===== config.mk =====
export PLATFORM = asap7
export DESIGN_NAME = knn_loader
export DESIGN_NICKNAME = d
export VERILOG_FILES = /design/src/rtl/knn_loader.sv
export SDC_FILE = /design/constraint.sdc
export NUM_CORES = 1
export LEC_CHECK = 0
export BUFFER_PORTS_ARGS = -buffer_cell BUFx2_ASAP7_75t_R
export CELL_PAD_IN_SITES_DETAIL_PLACEMENT = 1
export CELL_PAD_IN_SITES_GLOBAL_PLACEMENT = 2
export CORE_MARGIN = 3
export CORE_UTILIZATION = 30
export CORNER = TC
export DETAILED_ROUTE_END_ITERATION = 8
export GPL_ROUTABILITY_DRIVEN = 0
export GPL_TIMING_DRIVEN = 1
export HOLD_SLACK_MARGIN = 10.0
export PLACE_DENSITY_LB_ADDON = 0.12
export SLEW_MARGIN = 20
export SYNTH_ARGS = -nofsm -noshare
export SYNTH_HDL_FRONTEND = slang
export SYNTH_SLANG_ARGS = --single-unit

===== constraint.sdc =====
# times in ps, capacitances in fF
create_clock -name clk -period 210 [get_ports clk]
set_input_delay 42 -clock clk [delete_from_list [all_inputs] [get_ports clk]]
set_output_delay 42 -clock clk [all_outputs]
set_load 0.5 [all_outputs]

===== src/rtl/knn_loader.sv =====
// Streaming loader for the KNN query and reference memories: assembles LSB-first byte beats into records.
// Optional class-range check on reference records is enabled by defining KNN_CLASS_CHECK_EN.
module knn_loader #(
  parameter int DATA_DIM          = 2,
  parameter int DIM_PREC          = 4,
  parameter int CLASSIFICATIONS   = 3,
  parameter int QUERY_DATA_POINTS = 2,
  parameter int REF_DATA_POINTS   = 4,
  parameter int IN_W              = 8,
  localparam int CW  = $clog2(CLASSIFICATIONS),
  localparam int QW  = DATA_DIM * DIM_PREC,
  localparam int RW  = CW + QW,
  localparam int QAW = $clog2(QUERY_DATA_POINTS),
  localparam int RAW = $clog2(REF_DATA_POINTS)
) (
  input  logic            clk,
  input  logic            reset,
  input  logic            start,
  input  logic [IN_W-1:0] in_data,
  input  logic            in_valid,
  output logic            in_ready,
  output logic            q_we,
  output logic [QAW-1:0]  q_addr,
  output logic [QW-1:0]   q_wdata,
  output logic            r_we,
  output logic [RAW-1:0]  r_addr,
  output logic [RW-1:0]   r_wdata,
  output logic            load_done,
  output logic            err,
  output logic [1:0]      fsm_state
);

  localparam int QB  = (QW + IN_W - 1) / IN_W;
  localparam int RB  = (RW + IN_W - 1) / IN_W;
  localparam int AW  = ((RB > QB) ? RB : QB) * IN_W;
  localparam int MB  = (RB > QB) ? RB : QB;
  localparam int BCW = (MB > 1) ? $clog2(MB) : 1;
  localparam int RCW = (QAW > RAW) ? QAW : RAW;

  localparam logic [BCW-1:0] QB_LAST = BCW'(QB - 1);
  localparam logic [BCW-1:0] RB_LAST = BCW'(RB - 1);
  localparam logic [RCW-1:0] Q_LAST  = RCW'(QUERY_DATA_POINTS - 1);
  localparam logic [RCW-1:0] R_LAST  = RCW'(REF_DATA_POINTS - 1);

  typedef enum logic [1:0] {IDLE, Q_LOAD, R_LOAD, DONE} state_t;

  state_t         state, state_next;
  logic [BCW-1:0] bcnt;
  logic [RCW-1:0] rec;
  logic [AW-1:0]  asm_reg, asm_next;
  logic           accept, rec_end, class_bad, clear;

  // Handshake: a beat transfers on any rising edge where in_valid && in_ready;
  // in_ready depends only on the FSM state, never on in_valid.
  assign in_ready  = (state == Q_LOAD) || (state == R_LOAD);
  assign load_done = (state == DONE);
  assign fsm_state = state;
  assign accept    = in_valid && in_ready;
  assign rec_end   = (bcnt == ((state == Q_LOAD) ? QB_LAST : RB_LAST));

  always_comb begin
    asm_next = asm_reg;
    asm_next[bcnt*IN_W +: IN_W] = in_data;
  end

`ifdef KNN_CLASS_CHECK_EN
  localparam logic [CW:0] CLS_LIM = (CW+1)'(CLASSIFICATIONS);
  assign class_bad = (state == R_LOAD) && rec_end && ({1'b0, asm_next[RW-1:QW]} >= CLS_LIM);
`else
  assign class_bad = 1'b0;
`endif

  always_ff @(posedge clk or negedge reset) begin
    if (!reset) state <= IDLE;
    else        state <= state_next;
  end

  always_comb begin
    state_next = state;
    clear      = 1'b0;
    case (state)
      IDLE: if (start) begin
        state_next = Q_LOAD;
        clear      = 1'b1;
      end
      Q_LOAD: if (accept && rec_end && rec == Q_LAST) state_next = R_LOAD;
      R_LOAD: if (accept && rec_end && !class_bad && rec == R_LAST) state_next = DONE;
      DONE: if (start) begin
        state_next = Q_LOAD;
        clear      = 1'b1;
      end
      default: state_next = IDLE;
    endcase
  end

  // Assembly and write-data registers are separate so a record can assemble while the previous one writes.
  always_ff @(posedge clk or negedge reset) begin
    if (!reset) begin
      bcnt    <= '0;
      rec     <= '0;
      asm_reg <= '0;
      q_we    <= 1'b0;
      q_addr  <= '0;
      q_wdata <= '0;
      r_we    <= 1'b0;
      r_addr  <= '0;
      r_wdata <= '0;
    end else begin
      q_we <= 1'b0;
      r_we <= 1'b0;
      if (clear) begin
        bcnt <= '0;
        rec  <= '0;
      end else if (accept) begin
        asm_reg <= asm_next;
        if (!rec_end) begin
          bcnt <= bcnt + 1'b1;
        end else begin
          bcnt <= '0;
          if (state == Q_LOAD) begin
            q_we    <= 1'b1;
            q_addr  <= rec[QAW-1:0];
            q_wdata <= asm_next[QW-1:0];
            rec     <= (rec == Q_LAST) ? '0 : rec + 1'b1;
          end else if (!class_bad) begin
            r_we    <= 1'b1;
            r_addr  <= rec[RAW-1:0];
            r_wdata <= asm_next[RW-1:0];
            rec     <= (rec == R_LAST) ? '0 : rec + 1'b1;
          end
        end
      end
    end
  end

`ifdef KNN_CLASS_CHECK_EN
  always_ff @(posedge clk or negedge reset) begin
    if (!reset)                    err <= 1'b0;
    else if (clear)                err <= 1'b0;
    else if (accept && class_bad)  err <= 1'b1;
  end
`else
  assign err = 1'b0;
`endif

endmodule

==> parameters.txt, run 1 <==
Parameter                              Value

Timing
  Transition time at the pin with the least slew margin ... 161 ps
  Achievable Freq ... 3960 MHz
  Crit path time final ... 253 ps
  Final-report hold violation count ... 0
  RSZ-0062 raised after global routing ... true
  Sum of negative setup slack ... -599 ps
  Final period utilization ... 120%
  Clock Skew ... 4.07 ps
  Final slew viol count ... 0
  Worst slew margin ... 49.8%
  Setup violations, final ... 39
  Worst Setup Slack, final ... -42.7 ps

Synth
  Synth async-reset ratio ... 100%
  Cell variety after synth ... 31
  XOR/XNOR Fraction of Synth Area ... 0.649%
  Per-instance average area after synthesis ... 0.154 µm²
  Area fraction in compound gates after synthesis ... 17.1%
  Yosys warns ... 1
  Synthesized area ... 24.7 µm²
  Dominant register cell in the synthesized netlist ... DFFASRHQNx1
  Top cells by area, synth ... DFFASRHQNx1 55%, OA21x2 5.4%, INVx1 5.3%, AOI21x1 4.7%, OR5x1 3.8%
  Gate count of the mapped netlist ... 160
  Main combinational cell family by area after synthesis ... compound AO/OA/AOI/OAI gates
  Share of the synthesized area in the top cell type ... 55.3%
  Simple logic cell fraction of the synthesized area ... 16.4%
  Register area share after synthesis ... 55.3%
  Number of register bits inferred by synthesis ... 36
  Leading area contributor after synthesis ... DFFASRHQNx1
  Adder-cell share of the synthesized area ... 0%

Global routing
  GRT Residual Overflow ... 0
  Overall fraction of global-route tracks in use ... 3.48%
  Wire length of the first global-routing pass ... 990 µm
  Maximum number of pins on one net before global-route repair ... 37
  Vias in the first global route ... 1846

Clock network
  CTS tree ... done
  Clock root buffer master ... BUFx2
  Worst-case clock buffer depth ... 2
  Sink count of the clock tree ... 36
  Number of H-tree branching levels ... 2
  Total CTS buffers ... 5
  Clock insertion delay at the later pin of the skew report ... 52 ps
  Reg clk slew, reported paths ... 32 ps

Power
  Leakage power ... 28.8 nW
  Total design power ... 1.11 mW
  VDD IR-drop max ... 0.00617 V
  Pwr dens ... 30400 mW/mm²

Worst setup path
  Worst Path Buf+Inv ... 3
  Crit path kind ... reg -> out
  Crit path largest cell delay ... 66 ps
  R2R Path Start ... fsm_state[0]
  Maximum net fanout on the critical path ... 2
  Element type at the critical path end ... output pin
  R2r endpoint ... bcnt
  Path depth of the worst reg2reg path ... 8
  Worst setup slack for register-to-register paths ... -32 ps
  Library cell contributing the largest single delay on the critical path ... DFFASRHQNx1
  Worst EP arrival ... 211 ps
  Required time worst endpoint ... 168 ps
  Kind of cell adding the most delay to the critical path ... flip-flops
  Most Frequent Cell on Critical Path ... BUFx6f
  Category of the worst setup path launch point ... flip-flop
  List of cells traversed by the critical path ... BUFx3 > XOR2x2 > BUFx6f > BUFx6f

Die
  Effective utilization at floorplan ... 31.7%
  Core area ... 77.9 µm²
  Floorplan die height ... 15.1 µm
  Count of boundary I/O pins ... 40
  Placement Rows ... 32
  Die X ... 15.1 µm
  Die Outline Area ... 227 µm²

Placement
  Placement Cell Area ... 32.1 µm²
  IO Port Bufs ... 38
  HPWL after DPL ... 465 µm
  Pre-CTS worst setup slack ... -15.6 ps

Route
  DRC violation total after the first TritonRoute iteration ... 32
  Routed WL per cell ... 1.89 µm
  Vias after detailed routing ... 1846
  Number of nets still failing antenna checks after routing ... 0
  TritonRoute pass-1 iters ... 2
  # DRC ... 0
  DRT Wirelength ... 649 µm
  Number of vias per cell after detailed routing ... 5.38

Layout
  Area taken by multi-input logic gates ... 9.17 µm²
  Growth of design area from synthesis to finish ... 47.7%
  Filler cells ... 539
  Post-route design area ... 36.5 µm²
  Largest register FFs ... 10
  Final net count ... 291
  ANT cells ... 0
  Area taken by flip-flops and latches ... 13.6 µm²
  Proportion of layout cells with a drive suffix above 1 ... 45.2%

Run status
  Status ... finished, violations left
  Failing checks ... setup timing

Worst hold path
  Hold Crit Class ... in -> async

Flow run
  Maximum Capacitance Violations ... 0
-- placed cells by master (no fill, tap or decap), types with 4 or more instances in the layout --
master / count
BUFx6f: 16
AOI21x1: 10
INVx1: 29
AND2x4: 4
NOR2x1: 5
BUFx3: 24
TIEHIx1: 36
OR5x1: 8
DFFASRHQNx1: 36
NOR2x2: 5
OA21x2: 13
NAND2x1: 4
AND4x1: 8
BUFx2: 49
AO21x1: 10
-- layer usage --
layer  up-vias  routed length (µm)  track usage, %
M7           -                   0               0
M4          29                  76            2.60
M1         731                   -               -
M5           0                  30            1.31
M2        1013                 250            7.02
M3          73                 291            6.22
M6           0                   0               0
-- synthesized netlist by cell type (2+ instances only) --
library cell  count
AND4x1            8
OA21x2           13
INVx1            30
OR5x1             8
AOI21x1          10
BUFx6f            2
AND2x2            4
NAND2x1           4
AO21x1           10
NOR2x1           10
DFFASRHQNx1      36
BUFx2             6
-- stage by stage --
stage | cells | util (%) | hold slack (ps)
after floorplan | 195 | - | 20.8
after global placement | 309 | 41.2 | 57.9
after detailed placement | 309 | 41.2 | 58.7
after CTS | 337 | 45.5 | 16.2
after global routing | 343 | 46.8 | 15.8
final | 343 | 46.8 | 13.3
-- layout make-up --
| type | instances | share of cell area, % |
|---|---|---|
| multi-input cells | 81 | 25.1 |
| flip-flops and latches | 36 | 37.4 |
| well taps | 64 | 5.12 |
| repair buffers | 85 | 21.8 |
| clock buffers | 7 | 1.76 |
| tie cells | 37 | 4.44 |
| inverters | 33 | 4.36 |
-- report_power, final --
group / internal [mW] / leakage (nW) / switching [mW] / total (mW)
logic: 0.372 / 21.6 / 0.257 / 0.629
clock network: 0.0488 / 0.716 / 0.0653 / 0.114
registers: 0.319 / 6.47 / 0.0466 / 0.366
-- cell families after synthesis --
family | count (synthesis)
flip-flops | 36
other | 2
XOR/XNOR | 1
AO/OA/AOI/OAI | 39
buffers and inverters | 42
AND/OR/NAND/NOR | 40
-- how the worst max path moves through the flow --
stage | slack [ps] | to | cells after the start | from
2_1_floorplan | -22 | fsm_state[1] | 5 | fsm_state[0]
3_3_place_gp | -13 | asm_reg[0] | 5 | fsm_state[0]
3_5_place_dp | -16 | asm_reg[0] | 5 | fsm_state[0]
4_1_cts | -44 | in_ready | 4 | fsm_state[0]
5_1_grt | -53 | load_done | 5 | fsm_state[0]
6_report | -43 | in_ready | 4 | fsm_state[0]
-- repair_timing --
| item | 4_1_cts | 5_1_grt |
|---|---|---|
| endpoints found under the hold margin | 11 | 0 |
| setup endpoints to repair | 32 | 39 |
| pin swaps | 9 | 11 |
| gates resized for setup | 29 | 13 |
| cloned | 3 | 1 |
| hold buffers | 9 | 0 |
| setup buffers | 9 | 6 |
(Power assumes the default switching activity.)
==> inputs of run 2 (changes only) <==
- ABC_AREA: unset -> 1
==> parameters.txt, run 2 <==
Parameter                              Value

Run status
  Status ... finished, violations left
  Failing checks ... setup timing

Worst setup path
  Element type at the critical path end ... flip-flop
  Kind of cell adding the most delay to the critical path ... buffers and inverters
  Worst EP arrival ... 287 ps (+76 ps)
  Path depth of the worst reg2reg path ... 11 (+3)
  R2R Path Start ... fsm_state[1]
  Category of the worst setup path launch point ... flip-flop
  Worst setup slack for register-to-register paths ... -38 ps (-6 ps)
  Crit path largest cell delay ... 66 ps (about the same)
  Required time worst endpoint ... 249 ps (+81 ps)
  List of cells traversed by the critical path ... BUFx3 > BUFx6f > INVx4 > BUFx3 > NAND2x2 > NOR2x1 > NOR2x1 > NAND2x1 > INVx1 > NAND2x1 > OAI21x1
  Crit path kind ... reg -> reg
  Maximum net fanout on the critical path ... 3 (+1)
  Worst Path Buf+Inv ... 5 (+2)
  R2r endpoint ... fsm_state[0]
  Library cell contributing the largest single delay on the critical path ... DFFASRHQNx1

Timing
  Clock Skew ... 4.35 ps (+0.273 ps)
  Achievable Freq ... 4040 MHz (+2.0%)
  RSZ-0062 raised after global routing ... true
  Sum of negative setup slack ... -1022 ps (-423 ps)
  Final period utilization ... 118% (-2.4 points)
  Setup violations, final ... 42 (+7.7%)
  Final-report hold violation count ... 0 (unchanged)
  Crit path time final ... 248 ps (-4.94 ps)
  Transition time at the pin with the least slew margin ... 61.4 ps (-99.1 ps)
  Final slew viol count ... 0 (unchanged)
  Worst Setup Slack, final ... -37.8 ps (+4.94 ps)
  Worst slew margin ... 80.8% (+31 points)

Power
  Pwr dens ... 35100 mW/mm² (+15%)
  Leakage power ... 29.9 nW (+3.9%)
  VDD IR-drop max ... 0.00837 V (+35%)
  Total design power ... 1.46 mW (+31%)

Layout
  Commonest cells after routing, fill and taps aside ... 43 x BUFx2, 38 x DFFASRHQNx1, 38 x TIEHIx1
  Leading cell type in the layout, fill and taps excluded ... BUFx2
  Proportion of layout cells with a drive suffix above 1 ... 38.5% (-6.7 points)
  Filler cells ... 631 (+17%)
  ANT cells ... 0 (unchanged)
  Final net count ... 338 (+16%)
  Growth of design area from synthesis to finish ... 39.3%

Global routing
  Vias in the first global route ... 2013 (+9.0%)
  Maximum number of pins on one net before global-route repair ... 27 (-27%)
  Wire length of the first global-routing pass ... 1120 µm (+13%)
  Overall fraction of global-route tracks in use ... 3.57% (+0.088 points)
  GRT Residual Overflow ... 0 (unchanged)

Clock network
  Reg clk slew, reported paths ... 35 ps (+3 ps)
  Clock insertion delay at the later pin of the skew report ... 53 ps (about the same)
  CTS tree ... done
  Number of H-tree branching levels ... 2 (unchanged)
  Sink count of the clock tree ... 38 (+5.6%)
  Clock root buffer master ... BUFx2
  Total CTS buffers ... 5 (unchanged)
  Worst-case clock buffer depth ... 2 (unchanged)

Die
  Effective utilization at floorplan ... 31.9% (+0.17 points)
  Count of boundary I/O pins ... 40 (unchanged)
  Placement Rows ... 35 (+9.4%)
  Core area ... 93.4 µm² (+20%)
  Die Outline Area ... 255 µm² (+12%)
  Floorplan die height ... 16.0 µm (+5.9%)
  Die X ... 16.0 µm (+5.9%)

Route
  Highest metal layer with signal wires ... M5
  M3 Routed Length ... 359 µm (+23%)
  Routed WL per cell ... 1.91 µm (+1.2%)
  Number of nets still failing antenna checks after routing ... 0 (unchanged)
  DRC violation total after the first TritonRoute iteration ... 15 (-53%)
  Total length of routed M4 wires ... 70 µm (-7.9%)
  Vias after detailed routing ... 2145 (+16%)
  M2 routed wirelength after detailed routing ... 292 µm (+17%)
  TritonRoute pass-1 iters ... 2 (unchanged)
  DRT Wirelength ... 756 µm (+16%)
  Number of vias per cell after detailed routing ... 5.43 (+0.90%)
  # DRC ... 0 (unchanged)

Synth
  List of most frequent post-synthesis cells ... 38 x DFFASRHQNx1, 36 x OAI21x1, 31 x AO21x1, 31 x INVx1, 27 x NOR2x1
  Synth async-reset ratio ... 100% (unchanged)
  Cell variety after synth ... 24 (-23%)
  Yosys warns ... 1 (unchanged)
  Gate count of the mapped netlist ... 207 (+29%)
  Share of the synthesized area in the top cell type ... 48.4% (-6.8 points)
  Most repeated cell in the gate-level netlist after synthesis ... DFFASRHQNx1
  Synthesized area ... 29.8 µm² (+20%)
  Top cells by area, synth ... DFFASRHQNx1 48%, OAI21x1 14%, AO21x1 9.1%, NOR2x1 7.9%, INVx1 4.6%
  Leading area contributor after synthesis ... DFFASRHQNx1
  Number of register bits inferred by synthesis ... 38 (+5.6%)
  Register area share after synthesis ... 48.4% (-6.8 points)
  Dominant register cell in the synthesized netlist ... DFFASRHQNx1
  Per-instance average area after synthesis ... 0.144 µm² (-6.9%)

Placement
  IO Port Bufs ... 38 (unchanged)
  HPWL after DPL ... 568 µm (+22%)

Flow run
  Maximum Capacitance Violations ... 0 (unchanged)

Worst hold path
  Hold Crit Class ... in -> async
run 2: how the worst max path moves through the flow:
stage | start | to | slack (ps) | cells past startpoint
after detailed placement | fsm_state[0] | q_wdata[2] | -37 | 6
after global placement | fsm_state[0] | q_wdata[7] | -33 | 6
after floorplan | fsm_state[0] | rec[1] | -25 | 7
after CTS | fsm_state[1] | fsm_state[1] | -38 | 5
after global routing | fsm_state[1] | fsm_state[0] | -49 | 11
final | fsm_state[1] | fsm_state[0] | -38 | 11
run 2: final cells by class:
| type | count | area [µm²] | share of cell area [%] |
|---|---|---|---|
| Multi-Input combinational cell | 117 | 12.6 | 30.3 |
| Inverter | 36 | 1.85 | 4.47 |
| Clock buffer | 6 | 0.539 | 1.30 |
| Sequential cell | 38 | 14.4 | 34.8 |
| Tap cell | 70 | 2.04 | 4.92 |
| Timing Repair Buffer | 89 | 8.34 | 20.1 |
| Tie cell | 39 | 1.71 | 4.12 |
run 2: tightest hold or removal path, delay by kind of cell:
family,cells,cell delay (ps)
buffers and inverters,3,61
run 2: timing repair:
| item | CTS | global route |
|---|---|---|
| hold buffers | 2 | 0 |
| gates resized for setup | 24 | 4 |
| cloned | 2 | 0 |
| setup buffers | 9 | 7 |
| hold endpoints to repair | 12 | 0 |
| pin swaps | 12 | 6 |
| setup endpoints to repair | 42 | 42 |
run 2: kinds of logic (layout without fill, tap and decap cells):
group / Yosys count / in the layout / share of synthesized area (%)
xor+xnor: 1 / 1 / 0.539
flops: 38 / 38 / 48.4
other cells: 2 / 39 / 0.294
simple gates: 44 / 44 / 13.9
buf+inv: 50 / 131 / 11.6
compound gates: 72 / 72 / 25.3
run 2: stage by stage:
step           cell area [µm²]  hold slack, ps  setup WS (ps)  instances  utilization, %
3_5_place_dp              38.4            51.8          -36.9        371            41.2
2_1_floorplan             32.0            20.8          -25.4        244               -
4_1_cts                   40.8            16.3          -38.4        390            43.7
5_1_grt                   41.5            13.8          -48.8        395            44.4
3_3_place_gp              38.4            51.5          -33.4        371            41.2
6_report                  41.5            14.9          -37.8        395            44.4
run 2: routing by layer:
| metal | vias up | GRT usage, % |
|---|---|---|
| M7 | - | 0 |
| M6 | 0 | 0 |
| M5 | 0 | 1.11 |
| M4 | 25 | 1.81 |
| M3 | 81 | 7.11 |
| M2 | 1198 | 7.30 |
| M1 | 841 | - |
run 2: where the power goes:
group	switching [mW]	internal [mW]	total, mW
Combinational	0.496	0.457	0.953
Clock	0.0681	0.0404	0.109
Sequential	0.0437	0.350	0.393
Total	0.608	0.847	1.46
==> inputs of run 3 (changes only) <==
- ABC_AREA: 1 -> unset
- CTS_CLUSTER_DIAMETER: unset -> 5
- clock period: 210 -> 260 ps (I/O delays scaled with it)
==> parameters.txt, run 3 (synthesis results as in run 1) <==
Parameter                              Value

Run status
  Status ... finished clean

Timing
  Final slew viol count ... 0 (unchanged)
  RSZ-0062 raised after global routing ... false
  Worst slew margin ... 48.3% (-33 points)
  Sum of negative setup slack ... 0 ps (+1022 ps)
  Setup violations, final ... 0 (-100%)
  Final period utilization ... 96.5% (-21 points)
  Achievable Freq ... 3980 MHz (-1.3%)
  Clock Skew ... 4.11 ps (-0.243 ps)
  Final-report hold violation count ... 0 (unchanged)
  Worst Hold Slack ... 17.4 ps (+2.49 ps)
  Transition time at the pin with the least slew margin ... 165 ps (+104 ps)
  Crit path time final ... 251 ps (+3.20 ps)

Clock network
  Clock root buffer master ... BUFx2
  Number of H-tree branching levels ... 2 (unchanged)
  Total CTS buffers ... 5 (unchanged)
  Post-CTS Hold Fix Bufs ... 0 (-2)
  Worst-case clock buffer depth ... 2 (unchanged)
  CTS tree ... done
  Reg clk slew, reported paths ... 32 ps (-3 ps)
  Sink count of the clock tree ... 36 (-5.3%)
  Clock insertion delay at the later pin of the skew report ... 52 ps (about the same)

Global routing
  Wire length of the first global-routing pass ... 930 µm (-17%)
  Vias in the first global route ... 1683 (-16%)
  GRT Residual Overflow ... 0 (unchanged)
  Overall fraction of global-route tracks in use ... 3.23% (-0.34 points)
  Maximum number of pins on one net before global-route repair ... 37 (+37%)

Placement
  HPWL after DPL ... 468 µm (-18%)
  Placement Cell Area ... 30.4 µm² (-21%)
  IO Port Bufs ... 38 (unchanged)

Power
  Power Internal ... 468 µW (-45%)
  Pwr dens ... 22800 mW/mm² (-35%)
  VDD IR-drop max ... 0.00344 V (-59%)
  Share of power burned in combinational logic ... 46.0% (-20 points)
  Part of the power in registers ... 41.2% (+14 points)
  Clock group share of total power ... 12.8% (+5.3 points)
  Switching part of the total ... 34.8% (-6.9 points)
  Leakage power ... 20.8 nW (-30%)
  Net switching power ... 250 µW (-59%)

Worst setup path
  Path depth of the worst reg2reg path ... 5 (-6)
  Category of the worst setup path launch point ... flip-flop
  Worst setup slack for register-to-register paths ... 9 ps (+47 ps)
  Element type at the critical path end ... flip-flop
  Crit path kind ... reg -> reg
  Worst EP arrival ... 290 ps (+3 ps)
  Maximum net fanout on the critical path ... 10 (+7)
  Required time worst endpoint ... 299 ps (+50 ps)

Die
  Core area ... 77.9 µm² (-17%)
  Die Outline Area ... 227 µm² (-11%)
  Die X ... 15.1 µm (-5.6%)
  Floorplan die height ... 15.1 µm (-5.6%)
  Placement Rows ... 32 (-8.6%)
  Count of boundary I/O pins ... 40 (unchanged)
  Effective utilization at floorplan ... 31.7% (-0.17 points)

Route
  M2 routed wirelength after detailed routing ... 225 µm (-23%)
  Number of vias per cell after detailed routing ... 5.52 (+1.6%)
  Total length of routed M4 wires ... 59 µm (-16%)
  Vias after detailed routing ... 1683 (-22%)
  # DRC ... 0 (unchanged)
  TritonRoute pass-1 iters ... 2 (unchanged)
  DRT Wirelength ... 590 µm (-22%)
  Routed WL per cell ... 1.93 µm (+1.1%)
  DRC violation total after the first TritonRoute iteration ... 50 (+35)
  Number of nets still failing antenna checks after routing ... 0 (unchanged)
  M3 Routed Length ... 267 µm (-26%)

Flow run
  Maximum Capacitance Violations ... 0 (unchanged)

Layout
  Area taken by flip-flops and latches ... 13.6 µm² (-5.3%)
  ANT cells ... 0 (unchanged)
  Final net count ... 253 (-25%)
  Commonest cells after routing, fill and taps aside ... 43 x BUFx2, 36 x DFFASRHQNx1, 36 x TIEHIx1
  Largest register FFs ... 10
  Area taken by multi-input logic gates ... 8.41 µm² (-33%)
  Growth of design area from synthesis to finish ... 27.4%
  Leading cell type in the layout, fill and taps excluded ... BUFx2
  Proportion of layout cells with a drive suffix above 1 ... 33.6% (-4.9 points)
  Filler cells ... 506 (-20%)
  Post-route design area ... 31.5 µm² (-24%)

Worst hold path
  Hold Path Depth ... 2
  Hold Crit Class ... in -> reg
==> run 3: cell types whose count changed in the layout (fill, tap and decap cells not counted), sizes merged, moves of 7 or more <==
cell   previous run  this run
BUF              95        55
NAND2            11         4
OAI21            36         0
AOI21             2        10
OA21              2        13
NOR2             29        10
AO21             31        11
OR5               0         8
AND4              0         8
==> run 3: power groups by stage <==
| stage | registers (mW) | logic [mW] | clock network [mW] |
|---|---|---|---|
| after CTS | 0.297 | 0.330 | 0.0941 |
| after floorplan | 0.298 | 0.238 | 0 |
| after global routing | 0.301 | 0.357 | 0.0992 |
| after detailed placement | 0.307 | 0.314 | 0 |
| after global placement | 0.306 | 0.309 | 0 |
| final | 0.296 | 0.330 | 0.0918 |
==> run 3: metrics by stage <==
| step | total power, mW | utilization (%) | setup WS [ps] | instances |
|---|---|---|---|---|
| floorplan | 0.536 | - | 25.8 | 195 |
| finish | 0.718 | 40.4 | 8.99 | 305 |
| global route | 0.757 | 40.4 | 0.273 | 305 |
| global placement | 0.616 | 39.0 | 21.1 | 294 |
| CTS | 0.721 | 40.2 | 4.44 | 304 |
| detailed placement | 0.621 | 39.0 | 17.6 | 294 |
==> run 3: worst paths after layout <==
kind | startpoint | end
max in group asynchronous | reset | q_wdata[4]
setup / recovery | fsm_state[1] | fsm_state[1]
min in group asynchronous | reset | r_addr[1]
hold reg to reg | r_wdata[1] | r_wdata[1]
hold / removal | in_data[5] | asm_reg[5]
setup reg to reg | fsm_state[1] | fsm_state[1]
==> run 3: repair_timing <==
action / in CTS / in global routing
resized for setup: 0 / 2
pin swaps: 0 / 1
setup buffers: 3 / 1
endpoints found under the setup margin: 2 / 2
==> run 3: critical path, cell delays in order, from the launching register on <==
cell and delay [ps]:
DFFASRHQNx1 78, BUFx3 31, OR4x2 54, INVx5 18
OA21x2 27, AO32x2 28
==> run 3: layout make-up <==
class,instances,share of cell area [%]
inverters,33,4.96
multi-input cells,80,26.7
tie cells,37,5.14
well taps,64,5.93
flip-flops and latches,36,43.4
repair buffers,48,11.8
clock buffers,7,2.04
==> run 3: layer usage <==
layer  GRT usage (%)  share of wire [%]  vias to the layer above
M4              2.14                 10                       29
M7                 0                  0                        -
M1                 -                  -                      654
M6                 0                  0                        0
M5              1.54                6.6                        0
M3              5.91                 45                       72
M2              6.33                 38                      928
